[config.mk]
export PLATFORM = asap7
export DESIGN_NAME = seg_scan_reader
export DESIGN_NICKNAME = d
export VERILOG_FILES = /design/src/rtl/seg_scan_reader.sv
export SDC_FILE = /design/constraint.sdc
export NUM_CORES = 1
export LEC_CHECK = 0
export BUFFER_PORTS_ARGS = -buffer_cell BUFx2_ASAP7_75t_R
export CAP_MARGIN = 20
export CELL_PAD_IN_SITES_DETAIL_PLACEMENT = 1
export CELL_PAD_IN_SITES_GLOBAL_PLACEMENT = 1
export CORE_MARGIN = 1.2
export CORE_UTILIZATION = 55
export CORNER = TC
export CTS_BUF_LIST = BUFx2_ASAP7_75t_R
export DETAILED_ROUTE_END_ITERATION = 8
export HOLD_SLACK_MARGIN = 5.0
export PLACE_DENSITY = 0.95
export SYNTH_ARGS = -nofsm -noshare
export SYNTH_HDL_FRONTEND = slang
export SYNTH_SLANG_ARGS = --single-unit
[constraint.sdc]
# times in ps, capacitances in fF
create_clock -name clk -period 720 [get_ports clk]
set_input_delay 216 -clock clk [delete_from_list [all_inputs] [get_ports clk]]
set_output_delay 216 -clock clk [all_outputs]
set_load 10 [all_outputs]
[src/rtl/seg_scan_reader.sv]
// -----------------------------------------------------------------------------
// seg_scan_reader
//
// Readback monitor for a multiplexed, active-low seven-segment display bus.
// Samples the shared segment lines and the per-digit enables, waits for each
// (digit, pattern) pair to stay put for STABLE_CYCLES synchronized samples
// (this rejects ghosting while the driver switches digits), decodes the
// pattern back to BCD and assembles a frame of DIGITS values that is offered
// on a valid/ready handshake.
//
// Optional build macro: SEG_SCAN_READER_BLANK_EN
//   defined   : 7'h7F (all segments dark) decodes as a legal blank
//               (value 4'hF, bad flag clear)
//   undefined : 7'h7F is an illegal glyph like any other unknown pattern
//
// Ports:
//   clk           system clock
//   rst_n         asynchronous, active-low reset
//   segment       segment lines, active-low, bit0=a .. bit6=g
//   digit_sel_n   digit enables, active-low, expected one-hot-low
//   frame_ready   consumer accepts the pending frame
//   frame_valid   a frame is pending
//   frame_digits  BCD values, digit k at [4k+3:4k]
//   frame_bad     per-digit flag: captured pattern was not a legal glyph
//   overrun       sticky: a completed frame was dropped
// -----------------------------------------------------------------------------
module seg_scan_reader #(
   parameter int DIGITS        = 4,
   parameter int STABLE_CYCLES = 4
) (
   input  logic                  clk,
   input  logic                  rst_n,
   input  logic [6:0]            segment,
   input  logic [DIGITS-1:0]     digit_sel_n,
   input  logic                  frame_ready,
   output logic                  frame_valid,
   output logic [4*DIGITS-1:0]   frame_digits,
   output logic [DIGITS-1:0]     frame_bad,
   output logic                  overrun
);

   localparam int               IW       = (DIGITS > 1) ? $clog2(DIGITS) : 1;
   localparam logic [7:0]       STABLE   = 8'(STABLE_CYCLES);
   localparam logic [DIGITS-1:0] ALL_ONES = '1;

   typedef enum logic {
      COLLECT = 1'b0,
      PENDING = 1'b1
   } state_t;

   // Returns {bad, value}. Patterns are active-low {g,f,e,d,c,b,a}.
   function automatic logic [4:0] decode(input logic [6:0] pat);
      case (pat)
         7'h40:   decode = 5'h00;
         7'h79:   decode = 5'h01;
         7'h24:   decode = 5'h02;
         7'h30:   decode = 5'h03;
         7'h19:   decode = 5'h04;
         7'h12:   decode = 5'h05;
         7'h02:   decode = 5'h06;
         7'h78:   decode = 5'h07;
         7'h00:   decode = 5'h08;
         7'h10:   decode = 5'h09;
`ifdef SEG_SCAN_READER_BLANK_EN
         7'h7F:   decode = 5'h0F;
`endif
         default: decode = 5'h1F;
      endcase
   endfunction

   // ---------------------------------------------------------------- sync
   logic [6:0]        seg_meta_reg, seg_sync_reg;
   logic [DIGITS-1:0] sel_meta_reg, sel_sync_reg;

   always_ff @(posedge clk or negedge rst_n) begin
      if (!rst_n) begin
         seg_meta_reg <= '0;
         seg_sync_reg <= '0;
         sel_meta_reg <= '0;
         sel_sync_reg <= '0;
      end else begin
         seg_meta_reg <= segment;
         seg_sync_reg <= seg_meta_reg;
         sel_meta_reg <= digit_sel_n;
         sel_sync_reg <= sel_meta_reg;
      end
   end

   // ------------------------------------------------------ select decode
   logic [3:0]    sel_cnt;
   logic [IW-1:0] sel_idx;
   logic          sel_ok;

   always_comb begin
      sel_cnt = '0;
      sel_idx = '0;
      for (int i = 0; i < DIGITS; i++) begin
         if (!sel_sync_reg[i]) begin
            sel_cnt = sel_cnt + 4'd1;
            sel_idx = IW'(i);
         end
      end
      sel_ok = (sel_cnt == 4'd1);
   end

   // ----------------------------------------------------------- stability
   logic [IW-1:0] prev_idx_reg;
   logic [6:0]    prev_seg_reg;
   logic [7:0]    cnt_reg, cnt_next;
   logic          same_pair, capture;

   assign same_pair = (sel_idx == prev_idx_reg) && (seg_sync_reg == prev_seg_reg);

   always_comb begin
      cnt_next = 8'd0;
      if (sel_ok) begin
         if (!same_pair)
            cnt_next = 8'd1;
         else if (cnt_reg == STABLE)
            cnt_next = STABLE;
         else
            cnt_next = cnt_reg + 8'd1;
      end
   end

   // One capture per dwell: only on the transition into STABLE.
   assign capture = sel_ok && (cnt_next == STABLE) && (cnt_reg != STABLE);

   always_ff @(posedge clk or negedge rst_n) begin
      if (!rst_n) begin
         prev_idx_reg <= '0;
         prev_seg_reg <= '0;
         cnt_reg      <= '0;
      end else begin
         cnt_reg <= cnt_next;
         if (sel_ok) begin
            prev_idx_reg <= sel_idx;
            prev_seg_reg <= seg_sync_reg;
         end
      end
   end

   // ------------------------------------------------------ working slots
   logic [4:0]        dec;
   logic [DIGITS-1:0] cap_onehot, mask_reg, mask_merged;
   logic              complete;
   logic [4*DIGITS-1:0] merged_digits;
   logic [DIGITS-1:0]   merged_bad;

   assign dec         = decode(seg_sync_reg);
   assign cap_onehot  = capture ? (DIGITS'(1) << sel_idx) : '0;
   assign mask_merged = mask_reg | cap_onehot;
   // The mask is cleared on every completion, so it can only fill on a capture.
   assign complete    = capture && (mask_merged == ALL_ONES);

   genvar gi;
   generate
      for (gi = 0; gi < DIGITS; gi++) begin : g_slot
         logic [3:0] slot_val_reg;
         logic       slot_bad_reg;

         always_ff @(posedge clk or negedge rst_n) begin
            if (!rst_n) begin
               slot_val_reg <= '0;
               slot_bad_reg <= 1'b0;
            end else if (cap_onehot[gi]) begin
               slot_val_reg <= dec[3:0];
               slot_bad_reg <= dec[4];
            end
         end

         // Completion must see the value being captured this very cycle.
         assign merged_digits[4*gi +: 4] = cap_onehot[gi] ? dec[3:0] : slot_val_reg;
         assign merged_bad[gi]           = cap_onehot[gi] ? dec[4]   : slot_bad_reg;
      end
   endgenerate

   // ------------------------------------------------------------- frame FSM
   state_t              state_reg;
   logic                frame_valid_reg;
   logic [4*DIGITS-1:0] frame_digits_reg;
   logic [DIGITS-1:0]   frame_bad_reg;
   logic                overrun_reg;

   always_ff @(posedge clk or negedge rst_n) begin
      if (!rst_n) begin
         state_reg        <= COLLECT;
         mask_reg         <= '0;
         frame_valid_reg  <= 1'b0;
         frame_digits_reg <= '0;
         frame_bad_reg    <= '0;
         overrun_reg      <= 1'b0;
      end else begin
         mask_reg <= complete ? '0 : mask_merged;
         case (state_reg)
            COLLECT: begin
               if (complete) begin
                  frame_digits_reg <= merged_digits;
                  frame_bad_reg    <= merged_bad;
                  frame_valid_reg  <= 1'b1;
                  state_reg        <= PENDING;
               end
            end
            PENDING: begin
               if (frame_ready) begin
                  if (complete) begin
                     // Back-to-back: hand over the old frame, present the new one.
                     frame_digits_reg <= merged_digits;
                     frame_bad_reg    <= merged_bad;
                  end else begin
                     frame_valid_reg <= 1'b0;
                     state_reg       <= COLLECT;
                  end
               end else if (complete) begin
                  overrun_reg <= 1'b1;
               end
            end
            default: begin
               state_reg       <= COLLECT;
               frame_valid_reg <= 1'b0;
            end
         endcase
      end
   end

   assign frame_valid  = frame_valid_reg;
   assign frame_digits = frame_digits_reg;
   assign frame_bad    = frame_bad_reg;
   assign overrun      = overrun_reg;

endmodule

Word level (Yosys, flattened, before mapping)

Cells that the tools add are included.

Register bits: 86
Latch bits: 0
RAM bits: 0
Memory bits (read-only): 0
Bits of input ports: 14
Output and inout port bits: 22
Word-level logic and storage cells: 89
Memories kept: 0

Add/subtract/negate cells: 4
Multipliers: 0
Divide/modulo/power cells: 0
Order comparisons: 0
Equality and inequality tests: 19
Shift-type cells: 1
Muxes and demuxes: 34
Bitwise operators: 3
Reductions and logical operators: 7

Operators with widths:

| kind                                                   | count |
|---|---|
| case mux 5 bit (10 select lines)                       | 1 |
| two-way mux 4 bit                                      | 11 |
| two-way mux 16 bit                                     | 2 |
| case mux 16 bit (2 select lines)                       | 1 |
| two-way mux 8 bit                                      | 3 |
| equality test 7 x 5 -> 1 bit (second input constant)   | 3 |
| equality test 7 bit (second input constant)            | 3 |
| equality test 8 x 3 -> 1 bit (second input constant)   | 2 |
| equality test 7 x 6 -> 1 bit (second input constant)   | 2 |
| adder 4 x 1 -> 4 bit (second input constant)           | 3 |
| two-way mux 1 bit                                      | 11 |
| adder 8 x 1 -> 8 bit (second input constant)           | 1 |
| inequality test 8 x 3 -> 1 bit (second input constant) | 1 |
| case mux 4 bit (2 select lines)                        | 1 |
| equality test 7 x 2 -> 1 bit (second input constant)   | 1 |
| equality test 7 bit                                    | 1 |
| zero test 7 bit                                        | 1 |
| inequality test 2 bit (second input constant)          | 3 |
| AND reduction 3 bit                                    | 2 |
| equality test 4 x 1 -> 1 bit (second input constant)   | 1 |
| equality test 4 bit (second input constant)            | 1 |
| logical AND 1 bit                                      | 4 |
| two-way mux 2 bit                                      | 2 |
| bitwise OR 4 bit                                       | 1 |
| other kinds (4)                                        | 6 |

Depth between registers and ports, before layout

Gate-level depths: netlist (run 1).

Word-level depth: 19
Depth in mapped cells: 11
Mapped depth without buffers: 8

Worst setup path before layout (run 1)

Ideal clock, no wire load.

Path kind: register to register
Start point: register cnt_reg[1]
End point: register frame_digits_reg[11], in the netlist frame_digits[11]
Setup time: 8.3 ps
Arrival: 401.7 ps
Data required time: 711.7 ps
Slack: 310.0 ps
Cell stages (with the launch flop): 10
Path buffers: 1
Clock period less this slack: 410.0 ps
Path through: DFFASRHQNx1 OR4x1 BUFx6f OR4x1 OA211x2 OR4x1 OR5x1 OR4x2 OAI21x1 AOI21x1

Word-level cells in the longest chain between the ends: 14
Elaborated cells on any way between the ends: 17
Classes of those cells: 1 x add/sub; 4 x eq/ne; 8 x mux; 1 x bitwise; 3 x reduce/logical

RTL lines:

| element                                                              | RTL line | text |
|---|---|---|
| start, declared                                                      | 109      | `logic [7:0] cnt_reg, cnt_next;` |
| start signal, assigned                                               | 135      | `cnt_reg <= cnt_next;` |
| adder 8 x 1 -> 8 bit or equality test 8 x 3 -> 1 bit (tied branches) | 122, 119 |  |
| two-way mux 8 bit                                                    | 119      | `else if (cnt_reg == STABLE)` |
| two-way mux 8 bit                                                    | 117      | `if (!same_pair)` |
| two-way mux 8 bit                                                    | 116      | `if (sel_ok) begin` |
| equality test 8 x 3 -> 1 bit                                         | 127      | `assign capture = sel_ok && (cnt_next == STABLE) && (cnt_reg != STABLE);` |
| logical AND 1 bit                                                    | 127      |  |
| logical AND 1 bit (*)                                                | 127      |  |
| two-way mux 4 bit                                                    | 151      | `assign cap_onehot = capture ? (DIGITS'(1) << sel_idx) : '0;` |
| bitwise OR 4 bit                                                     | 152      | `assign mask_merged = mask_reg \| cap_onehot;` |
| equality test 4 bit                                                  | 154      | `assign complete = capture && (mask_merged == ALL_ONES);` |
| logical AND 1 bit                                                    | 154      |  |
| two-way mux 16 bit (*)                                               | 197, 206 |  |
| two-way mux 16 bit                                                   | 205      | `if (frame_ready) begin` |
| case mux 16 bit (2 select lines) (*)                                 | 195      | `case (state_reg)` |
| end signal, assigned                                                 | 198      | `frame_digits_reg <= merged_digits;` |
| end signal, assigned                                                 | 208      | `frame_digits_reg <= merged_digits;` |
| end, declared                                                        | 181      | `logic [4*DIGITS-1:0] frame_digits_reg;` |

Mark *: on every way between the ends. The rest lies on a longest branch, timed or not. The select of a mux whose other input is x is not followed.
A chain may end at the register's enable or synchronous reset.

Worst setup path after layout (run 1)

Start point: register sel_sync_reg[2]
End point: register frame_digits_reg[8], in the netlist frame_digits[8]

Word-level cells in the longest chain between the ends: 16
Elaborated cells on any way between the ends: 22
Classes of those cells: 1 x add/sub; 4 x eq/ne; 1 x shift; 11 x mux; 1 x bitwise; 4 x reduce/logical

RTL lines:

| element                                                       | RTL line | text |
|---|---|---|
| start, declared                                               | 73       | `logic [DIGITS-1:0] sel_meta_reg, sel_sync_reg;` |
| start signal, assigned                                        | 85       | `sel_sync_reg <= sel_meta_reg;` |
| branches (longest 13 deep; another with adder 4 x 1 -> 4 bit) | -        |  |
| two-way mux 16 bit (*)                                        | 197, 206 |  |
| two-way mux 16 bit                                            | 205      |  |
| case mux 16 bit (2 select lines) (*)                          | 195      |  |

Mark *: on every way between the ends. The select of a mux whose other input is x is not followed.

==> results.cfg, run 1 <==
[worst_setup_path]
cp_cell_sequence = XNOR2x2, OR3x1, AND3x1, OR4x1, OR5x1, AO22x1, NOR2x1, BUFx3, AOI21x1
setup.worst_path.end_class = flip-flop
rrSetupSlack_ps = 74
start_kind = flip-flop
slowest_delay_ps = 96
cpMaxStageDelayCell = AO22x1
critPathKind = flip-flop to flip-flop
cp.required_ps = 784
path_max_fanout = 21
cp.arrival_ps = 711

[floorplan]
start_util_pct = 56.8
die-area_um2 = 167
die_w_um = 12.9
dieHeight_um = 12.9
coreArea_um2 = 107
pin_count = 36
row_count = 38

[pwr]
ir_worst_vdd_mv = 1.27
leakagePower_uw = 0.0497
totalPowerFinal_uw = 213
power.density_mw_per_mm2 = 3070

[worst_hold_path]
min_path_type = flip-flop to flip-flop

[place]
place_inst = 583
dpl_worst_slack_ps = 93.5
gp_congestion = 0.560
hpwl_um = 898
place_area_um2 = 67.9
portBuffers = 35

[cts]
cts_hold_buf = 0
numCtsBuffers = 9
cts_root_buffer = BUFx2
post_cts_resize_count = 0
clk_latency_ps = 70
cts_setup_buffers = 0
cts_sinks = 86
cts_tree = built
ctsLongestPathBuffers = 2
htree_levels = 3
clk_pin_slew_worst_paths_ps = 45

[timing]
finalClockSkew_ps = 7.62
worst_pin_slew_ps = 248
period_share_pct = 89.8
setup_violations = 0
setup_slack_ps = 73.6
rsz0062_at_grt = false
finalMaxSlewViolations = 0
fin_crit_ps = 646
fin_setup_tns_ps = 0
hold_viol = 0
max_clock_freq_ghz = 1.55
max_slew_margin_pct = 22.5

[synthesis]
syn_area_um2 = 60.7
avgSynthCellArea_um2 = 0.151
synth_area_leaders = DFFASRHQNx1 (54%), OA21x2 (6.6%), INVx1 (5.6%)
synth_top_area_cell = DFFASRHQNx1
postSynthCellCount = 403
ys_seq_elements = 86
ys_warn_count = 1
seq_area_frac_synth_pct = 53.7
synth_cell_types = 32
synth_top_cell_area_share_pct = 53.7

[finish]
fin_nets = 532
finalInstanceArea_um2 = 69.4
finalNonFillerCells = 599
areaGrowthSynthToFinish_pct = 14.4
diodes = 0
drive_gt1_share_pct = 25.0

[drt]
drc = 0
drt-pass1-iter-count = 4
wl_per_cell_um = 1.95
first_iter_violations = 114
wl_um = 1170
ant_nets = 0
vias_per_cell = 6.56
num_vias = 3928

[global_route]
grt.total_usage_pct = 9.03
overflow = 0
grt_pass1_wl_um = 1920
grt_pass1_vias = 3887
grt_max_degree = 53

[outcome]
outcome = complete, no violations

[job]
cap_violations = 0
==> per-stage QoR <==
step / hold WS (ps) / utilization (%)
final: 42.0 / 64.9
after global routing: 44.0 / 64.9
after CTS: 41.7 / 64.9
after detailed placement: 47.3 / 63.5
after global placement: 46.8 / 63.5
after floorplan: 46.6 / -
==> cell usage after synthesis <==
cell type / n
AND2x2: 11
AND3x1: 13
AND4x1: 8
AND5x1: 3
AO21x1: 10
AO221x1: 1
AO221x2: 1
AO22x1: 1
AO32x1: 1
AOI21x1: 23
BUFx2: 13
BUFx3: 4
BUFx6f: 2
DFFASRHQNx1: 86
INVx1: 78
NAND2x1: 30
NAND3x1: 2
NOR2x1: 7
NOR3x1: 2
OA211x2: 2
OA21x2: 39
OA31x2: 1
OAI21x1: 16
OR2x2: 10
OR3x1: 9
OR4x1: 7
OR4x2: 1
OR5x1: 8
TIEHIx1: 1
XNOR2x1: 1
XNOR2x2: 8
XOR2x2: 4
==> metal layers <==
metal  wire (um)  track usage (%)  part of all wire (%)
M6             0                0                     0
M5            30             2.89                   2.6
M2           395             19.2                    34
M4            93             1.77                   7.9
M7             0                0                     0
M3           652             20.1                    56
==> critical path, delay by kind of cell, from the launching register on <==
family,cells,cell delay (ps)
flip-flops,1,96
XOR/XNOR,1,47
AO/OA/AOI/OAI,2,112
AND/OR/NAND/NOR,5,325
buffers and inverters,1,53
==> area by class of cell <==
cell class | count | area (um^2)
Fill cell | 801 | 37.5
Sequential cell | 86 | 32.6
Multi-Input combinational cell | 219 | 23.1
Tie cell | 86 | 3.76
Inverter | 78 | 3.41
Timing Repair Buffer | 38 | 2.81
Tap cell | 76 | 2.22
Clock inverter | 7 | 0.904
Clock buffer | 9 | 0.656
==> final timing paths <==
path	startpoint	end	cells after the start
max	sel_sync_reg[2]$_DFF_PN0_	frame_digits[8]$_DFFE_PN0P_	9
min	seg_meta_reg[4]$_DFF_PN0_	seg_sync_reg[4]$_DFF_PN0_	1
min in group asynchronous	rst_n	frame_bad[0]$_DFFE_PN0P_	1
min reg2reg	seg_meta_reg[4]$_DFF_PN0_	seg_sync_reg[4]$_DFF_PN0_	1
max reg2reg	sel_sync_reg[2]$_DFF_PN0_	frame_digits[8]$_DFFE_PN0P_	9
max in group asynchronous	rst_n	seg_meta_reg[0]$_DFF_PN0_	2
==> report_power, final <==
group          switching (uW)  internal [uW]  total [uW]
logic                    16.3           12.8        29.1
clock network            53.8           18.6        72.4
registers                5.27            106         111
total                    75.4            138         213
==> logic make-up after synthesis <==
kind of cell,after synthesis,share of synthesized area (%)
flops,86,53.7
simple gates,111,17.4
xor+xnor,13,3.46
buf+inv,97,8.24
compound gates,95,17.1
other cells,1,0.0720
==> cells in the final DEF, fill, tap and decap left out, drive strengths merged, types with 2 or more instances in the layout <==
cell	instances
XNOR2	9
AO221	2
NAND2	30
NAND3	2
BUF	47
OAI21	16
OA211	2
OR5	8
AOI21	23
OR3	9
AND4	8
AND3	13
XOR2	4
OA21	39
OR2	10
DFFASRHQN	86
INV	84
AND5	3
AND2	11
NOR3	2
NOR2	7
AO21	10
TIEHI	86
OR4	8
(Power assumes the default switching activity.)
==> run 2: changes to the inputs <==
--- a/config.mk
+++ b/config.mk
@@ -7,15 +7,13 @@
 export LEC_CHECK = 0
 export BUFFER_PORTS_ARGS = -buffer_cell BUFx2_ASAP7_75t_R
 export CAP_MARGIN = 20
-export CELL_PAD_IN_SITES_DETAIL_PLACEMENT = 1
-export CELL_PAD_IN_SITES_GLOBAL_PLACEMENT = 1
 export CORE_MARGIN = 1.2
 export CORE_UTILIZATION = 55
 export CORNER = TC
 export CTS_BUF_LIST = BUFx2_ASAP7_75t_R
 export DETAILED_ROUTE_END_ITERATION = 8
 export HOLD_SLACK_MARGIN = 5.0
-export PLACE_DENSITY = 0.95
+export PLACE_DENSITY = 0.85
 export SYNTH_ARGS = -nofsm -noshare
 export SYNTH_HDL_FRONTEND = slang
 export SYNTH_SLANG_ARGS = --single-unit
==> constraint.sdc (replaced) <==
# times in ps, capacitances in fF
create_clock -name clk -period 720 [get_ports clk]
set_input_delay 108 -clock clk [delete_from_list [all_inputs] [get_ports clk]]
set_output_delay 108 -clock clk [all_outputs]
set_load 10 [all_outputs]
==> run 2 against run 1 <==
Clock skew is 0.72 ps lower. Cell area is 0.61% lower. Routed wire length is 15% lower. First-iteration DRC count is 8.8% higher. Global-route usage is 1.5 points lower. Die area stayed put. Clock power is 13% lower. Register-to-register slack better by 42 ps.
==> results.cfg, run 2 (same netlist as run 1, synthesis figures left out) <==
[pwr]
power.density_mw_per_mm2 = 2950
ir_worst_vdd_mv = 1.10
leakagePower_uw = 0.0493

[timing]
fin_setup_tns_ps = 0
setup_slack_ps = 115
max_clock_freq_ghz = 1.65
rsz0062_at_grt = false
finalClockSkew_ps = 6.89
max_slew_margin_pct = 31.1
hold_viol = 0
fin_crit_ps = 605
period_share_pct = 84.0
setup_violations = 0
worst_pin_slew_ps = 220
finalMaxSlewViolations = 0

[global_route]
grt_pass1_wl_um = 1650
grt_pass1_vias = 3579
grt_max_degree = 64
overflow = 0
grt.total_usage_pct = 7.57

[floorplan]
die-area_um2 = 167
pin_count = 36
row_count = 38
die_w_um = 12.9
coreArea_um2 = 107
dieHeight_um = 12.9
start_util_pct = 56.8

[cts]
cts_sinks = 86
cts_hold_buf = 0
cts_root_buffer = BUFx2
clk_latency_ps = 67
numCtsBuffers = 9
ctsLongestPathBuffers = 2
cts_setup_buffers = 0
post_cts_resize_count = 0
cts_tree = built
clk_pin_slew_worst_paths_ps = 41
htree_levels = 3

[drt]
routed-wl-m3_um = 512
vias_per_cell = 6.53
num_vias = 3909
m2_length_um = 352
ant_nets = 0
wl_m4_um = 97
first_iter_violations = 124
drt-pass1-iter-count = 4
wl_um = 990
drc = 0
wl_per_cell_um = 1.65

[worst_setup_path]
rrSetupSlack_ps = 115
reg2reg_depth = 9
setup.worst_path.end_class = flip-flop
reg2reg_to = frame_bad[3]$_DFFE_PN0P_
cp.arrival_ps = 655
start_kind = flip-flop
r2r-start = sel_sync_reg[2]$_DFF_PN0_
critPathKind = flip-flop to flip-flop
path_max_fanout = 21
cp.required_ps = 770

[finish]
finalInstanceArea_um2 = 69.0
final_cell_mix = DFFASRHQNx1 (86), TIEHIx1 (86), INVx1 (78)
ff_latch_area_um2 = 32.6
final_util_pct = 64.5
nFillCells = 519
diodes = 0
drive_gt1_share_pct = 25.0
fin_nets = 532
areaGrowthSynthToFinish_pct = 13.7
multi_input_area_um2 = 23.1

[worst_hold_path]
min_path_type = primary input to flip-flop
min_from = segment[5]
min_path_cells = 1
hold_end = seg_meta_reg[5]$_DFF_PN0_

[job]
cap_violations = 0

[place]
gp_congestion = 0.614
dpl_worst_slack_ps = 139
portBuffers = 35
hpwl_um = 744
place_area_um2 = 67.9

[outcome]
outcome = complete, no violations
## run 2: cell types whose count changed in the layout (fill, tap and decap cells not counted), sizes merged
| cell | before | now |
|---|---|---|
| CKINVDC | 1 | 0 |
| INV | 84 | 83 |
| BUF | 47 | 49 |
## run 2: cell type report
class,count,share of cell area (%)
Timing Repair Buffer,38,4.08
Tie cell,86,5.45
Inverter,78,4.94
Multi-Input combinational cell,219,33.4
Tap cell,76,3.21
Clock buffer,11,1.16
Clock inverter,5,0.486
Sequential cell,86,47.2
## run 2: worst max-delay path by stage
stage	cells after the start	to	startpoint
floorplan	9	frame_digits[11]$_DFFE_PN0P_	cnt_reg[1]$_DFF_PN0_
global placement	9	frame_bad[3]$_DFFE_PN0P_	sel_sync_reg[2]$_DFF_PN0_
detailed placement	9	frame_bad[3]$_DFFE_PN0P_	sel_sync_reg[2]$_DFF_PN0_
CTS	9	frame_bad[3]$_DFFE_PN0P_	sel_sync_reg[2]$_DFF_PN0_
global route	9	frame_bad[3]$_DFFE_PN0P_	sel_sync_reg[2]$_DFF_PN0_
finish	9	frame_bad[3]$_DFFE_PN0P_	sel_sync_reg[2]$_DFF_PN0_
## run 2: worst max-delay path: stages, from the launching register on
cell and delay, ps:
DFFASRHQNx1 96, XNOR2x2 47, OR3x1 36, AND3x1 61
OR4x1 62, OR5x1 83, AO22x1 94, NOR2x1 29
BUFx3 39, OA21x2 28
## run 2: routing by layer
metal,vias to the layer above,GRT usage [%],part of all wire (%)
M7,-,0,0
M6,0,0,0
M5,0,2.07,2.7
M4,39,2.28,9.8
M3,267,15.8,52
M2,2151,17.0,36
M1,1452,-,-
## run 2: power breakdown
group / internal [uW] / switching [uW]
sequential: 106 / 5.19
clock: 17.5 / 45.7
combinational: 12.8 / 15.9
## run 2: through the flow
step                total power (uW)  hold WS (ps)  instances
finish                           203          34.2        599
global route                     210          26.5        599
CTS                              204          31.8        599
detailed placement               144          47.1        583
global placement                 143          46.7        583
floorplan                        138          46.6        488
==> run 3: changes to the inputs <==
==> constraint.sdc (replaced) <==
# times in ps, capacitances in fF
create_clock -name clk -period 610 [get_ports clk]
set_input_delay 91.5 -clock clk [delete_from_list [all_inputs] [get_ports clk]]
set_output_delay 91.5 -clock clk [all_outputs]
set_load 10 [all_outputs]
==> run 3 against run 2 <==
Count of clock-buffer cells in the layout increased by 2. Final cell count increased by 0.33%. Maximum frequency increased by 15%. Global-route usage increased by 0.13 points. Cell area increased by 0.38%. Worst setup slack got worse by 33 ps. Combinational power increased by 19%.
==> results.cfg, run 3 (same netlist as run 1, synthesis figures left out) <==
[cts]
post_cts_resize_count = 0
htree_levels = 3
cts_tree = built
cts_sinks = 86
clk_pin_slew_worst_paths_ps = 38
clk_latency_ps = 66
ctsLongestPathBuffers = 2
cts_hold_buf = 0
numCtsBuffers = 9
cts_setup_buffers = 0
cts_root_buffer = BUFx2

[drt]
ant_nets = 0
first_iter_violations = 98
num_vias = 3950
wl_per_cell_um = 1.63
wl_um = 982
m2_length_um = 332
vias_per_cell = 6.57
routed-wl-m3_um = 501
wl_m4_um = 120
drc = 0
drt-pass1-iter-count = 4

[worst_setup_path]
reg2reg_depth = 10
critPathKind = flip-flop to flip-flop
cp.arrival_ps = 574
cp.required_ps = 656
path_max_fanout = 20
reg2reg_to = frame_digits[6]$_DFFE_PN0P_
rrSetupSlack_ps = 82
setup.worst_path.end_class = flip-flop
r2r-start = sel_sync_reg[2]$_DFF_PN0_
start_kind = flip-flop

[finish]
areaGrowthSynthToFinish_pct = 14.1
fin_nets = 536
nFillCells = 529
final_util_pct = 64.8
diodes = 0
final_cell_mix = DFFASRHQNx1 (86), TIEHIx1 (86), INVx1 (78)
drive_gt1_share_pct = 25.3

[global_route]
grt_pass1_vias = 3707
grt.total_usage_pct = 7.70
grt_max_degree = 54
overflow = 0
grt_pass1_wl_um = 1690

[place]
hpwl_um = 737
gp_congestion = 0.586
portBuffers = 35

[floorplan]
pin_count = 36
dieHeight_um = 12.9
coreArea_um2 = 107
die-area_um2 = 167
row_count = 38
die_w_um = 12.9
start_util_pct = 56.8

[timing]
period_share_pct = 86.5
fin_crit_ps = 528
fin_setup_tns_ps = 0
rsz0062_at_grt = false
finalMaxSlewViolations = 0
max_clock_freq_ghz = 1.89
worst_pin_slew_ps = 245
setup_violations = 0
max_slew_margin_pct = 23.5
hold_viol = 0
finalClockSkew_ps = 6.38

[pwr]
p_seq_share_pct = 54.9
ir_worst_vdd_mv = 1.13
p_int_uw = 163
power.density_mw_per_mm2 = 3460
leakagePower_uw = 0.0500
p_clk_share_pct = 30.8
power_switching_uw = 76.4
swShare_pct = 31.9
combPwrFrac_pct = 14.2

[worst_hold_path]
min_path_cells = 1
min_path_type = primary input to flip-flop
min_from = segment[0]
hold_end = seg_meta_reg[0]$_DFF_PN0_

[job]
cap_violations = 0

[outcome]
outcome = complete, no violations
run 3: final cells by class:
type / instances / area [um^2] / area share [%]
Inverter: 78 / 3.41 / 4.92
Tap cell: 76 / 2.22 / 3.20
Sequential cell: 86 / 32.6 / 47.1
Clock buffer: 13 / 0.948 / 1.37
Timing Repair Buffer: 42 / 3.16 / 4.57
Clock inverter: 1 / 0.102 / 0.147
Multi-Input combinational cell: 219 / 23.1 / 33.3
Tie cell: 86 / 3.76 / 5.43
run 3: through the flow:
step	cell area (um^2)	setup slack, ps	instances	hold slack, ps	power, uW
floorplan	64.4	200	488	46.6	163
global placement	68.2	106	587	46.6	169
detailed placement	68.2	94.8	587	46.9	170
CTS	69.3	90.7	601	16.5	240
global route	69.3	69.8	601	10.6	248
finish	69.3	82.3	601	18.3	239
run 3: how the worst max path moves through the flow:
stage | from | endpoint | slack (ps)
after floorplan | cnt_reg[1]$_DFF_PN0_ | frame_digits[11]$_DFFE_PN0P_ | 200
after global placement | sel_sync_reg[2]$_DFF_PN0_ | frame_digits[6]$_DFFE_PN0P_ | 106
after detailed placement | sel_sync_reg[2]$_DFF_PN0_ | frame_digits[7]$_DFFE_PN0P_ | 95
after CTS | sel_sync_reg[2]$_DFF_PN0_ | frame_digits[3]$_DFFE_PN0P_ | 91
after global routing | sel_sync_reg[2]$_DFF_PN0_ | frame_digits[3]$_DFFE_PN0P_ | 70
final | sel_sync_reg[2]$_DFF_PN0_ | frame_digits[6]$_DFFE_PN0P_ | 82
run 3: power by group through the flow:
| stage | logic [uW] | registers [uW] | clock network (uW) |
|---|---|---|---|
| floorplan | 29.0 | 134 | 0 |
| global placement | 33.3 | 136 | 0 |
| detailed placement | 33.8 | 136 | 0 |
| CTS | 33.9 | 132 | 75.0 |
| global route | 36.1 | 132 | 80.1 |
| finish | 34.1 | 132 | 73.9 |
run 3: per-layer routing:
layer | track usage, % | part of all wire, %
M2 | 17.0 | 34
M5 | 2.27 | 2.9
M6 | 0 | 0
M4 | 2.71 | 12
M7 | 0 | 0
M3 | 15.8 | 51
run 3: worst max-delay path, stage by stage (launching register included):
cell	delay (ps)
DFFASRHQNx1	96
XNOR2x2	48
OR3x1	36
NAND3x1	49
AND4x1	55
OR5x1	29
BUFx3	30
AO21x1	64
NOR2x1	26
BUFx3	46
AOI21x1	20
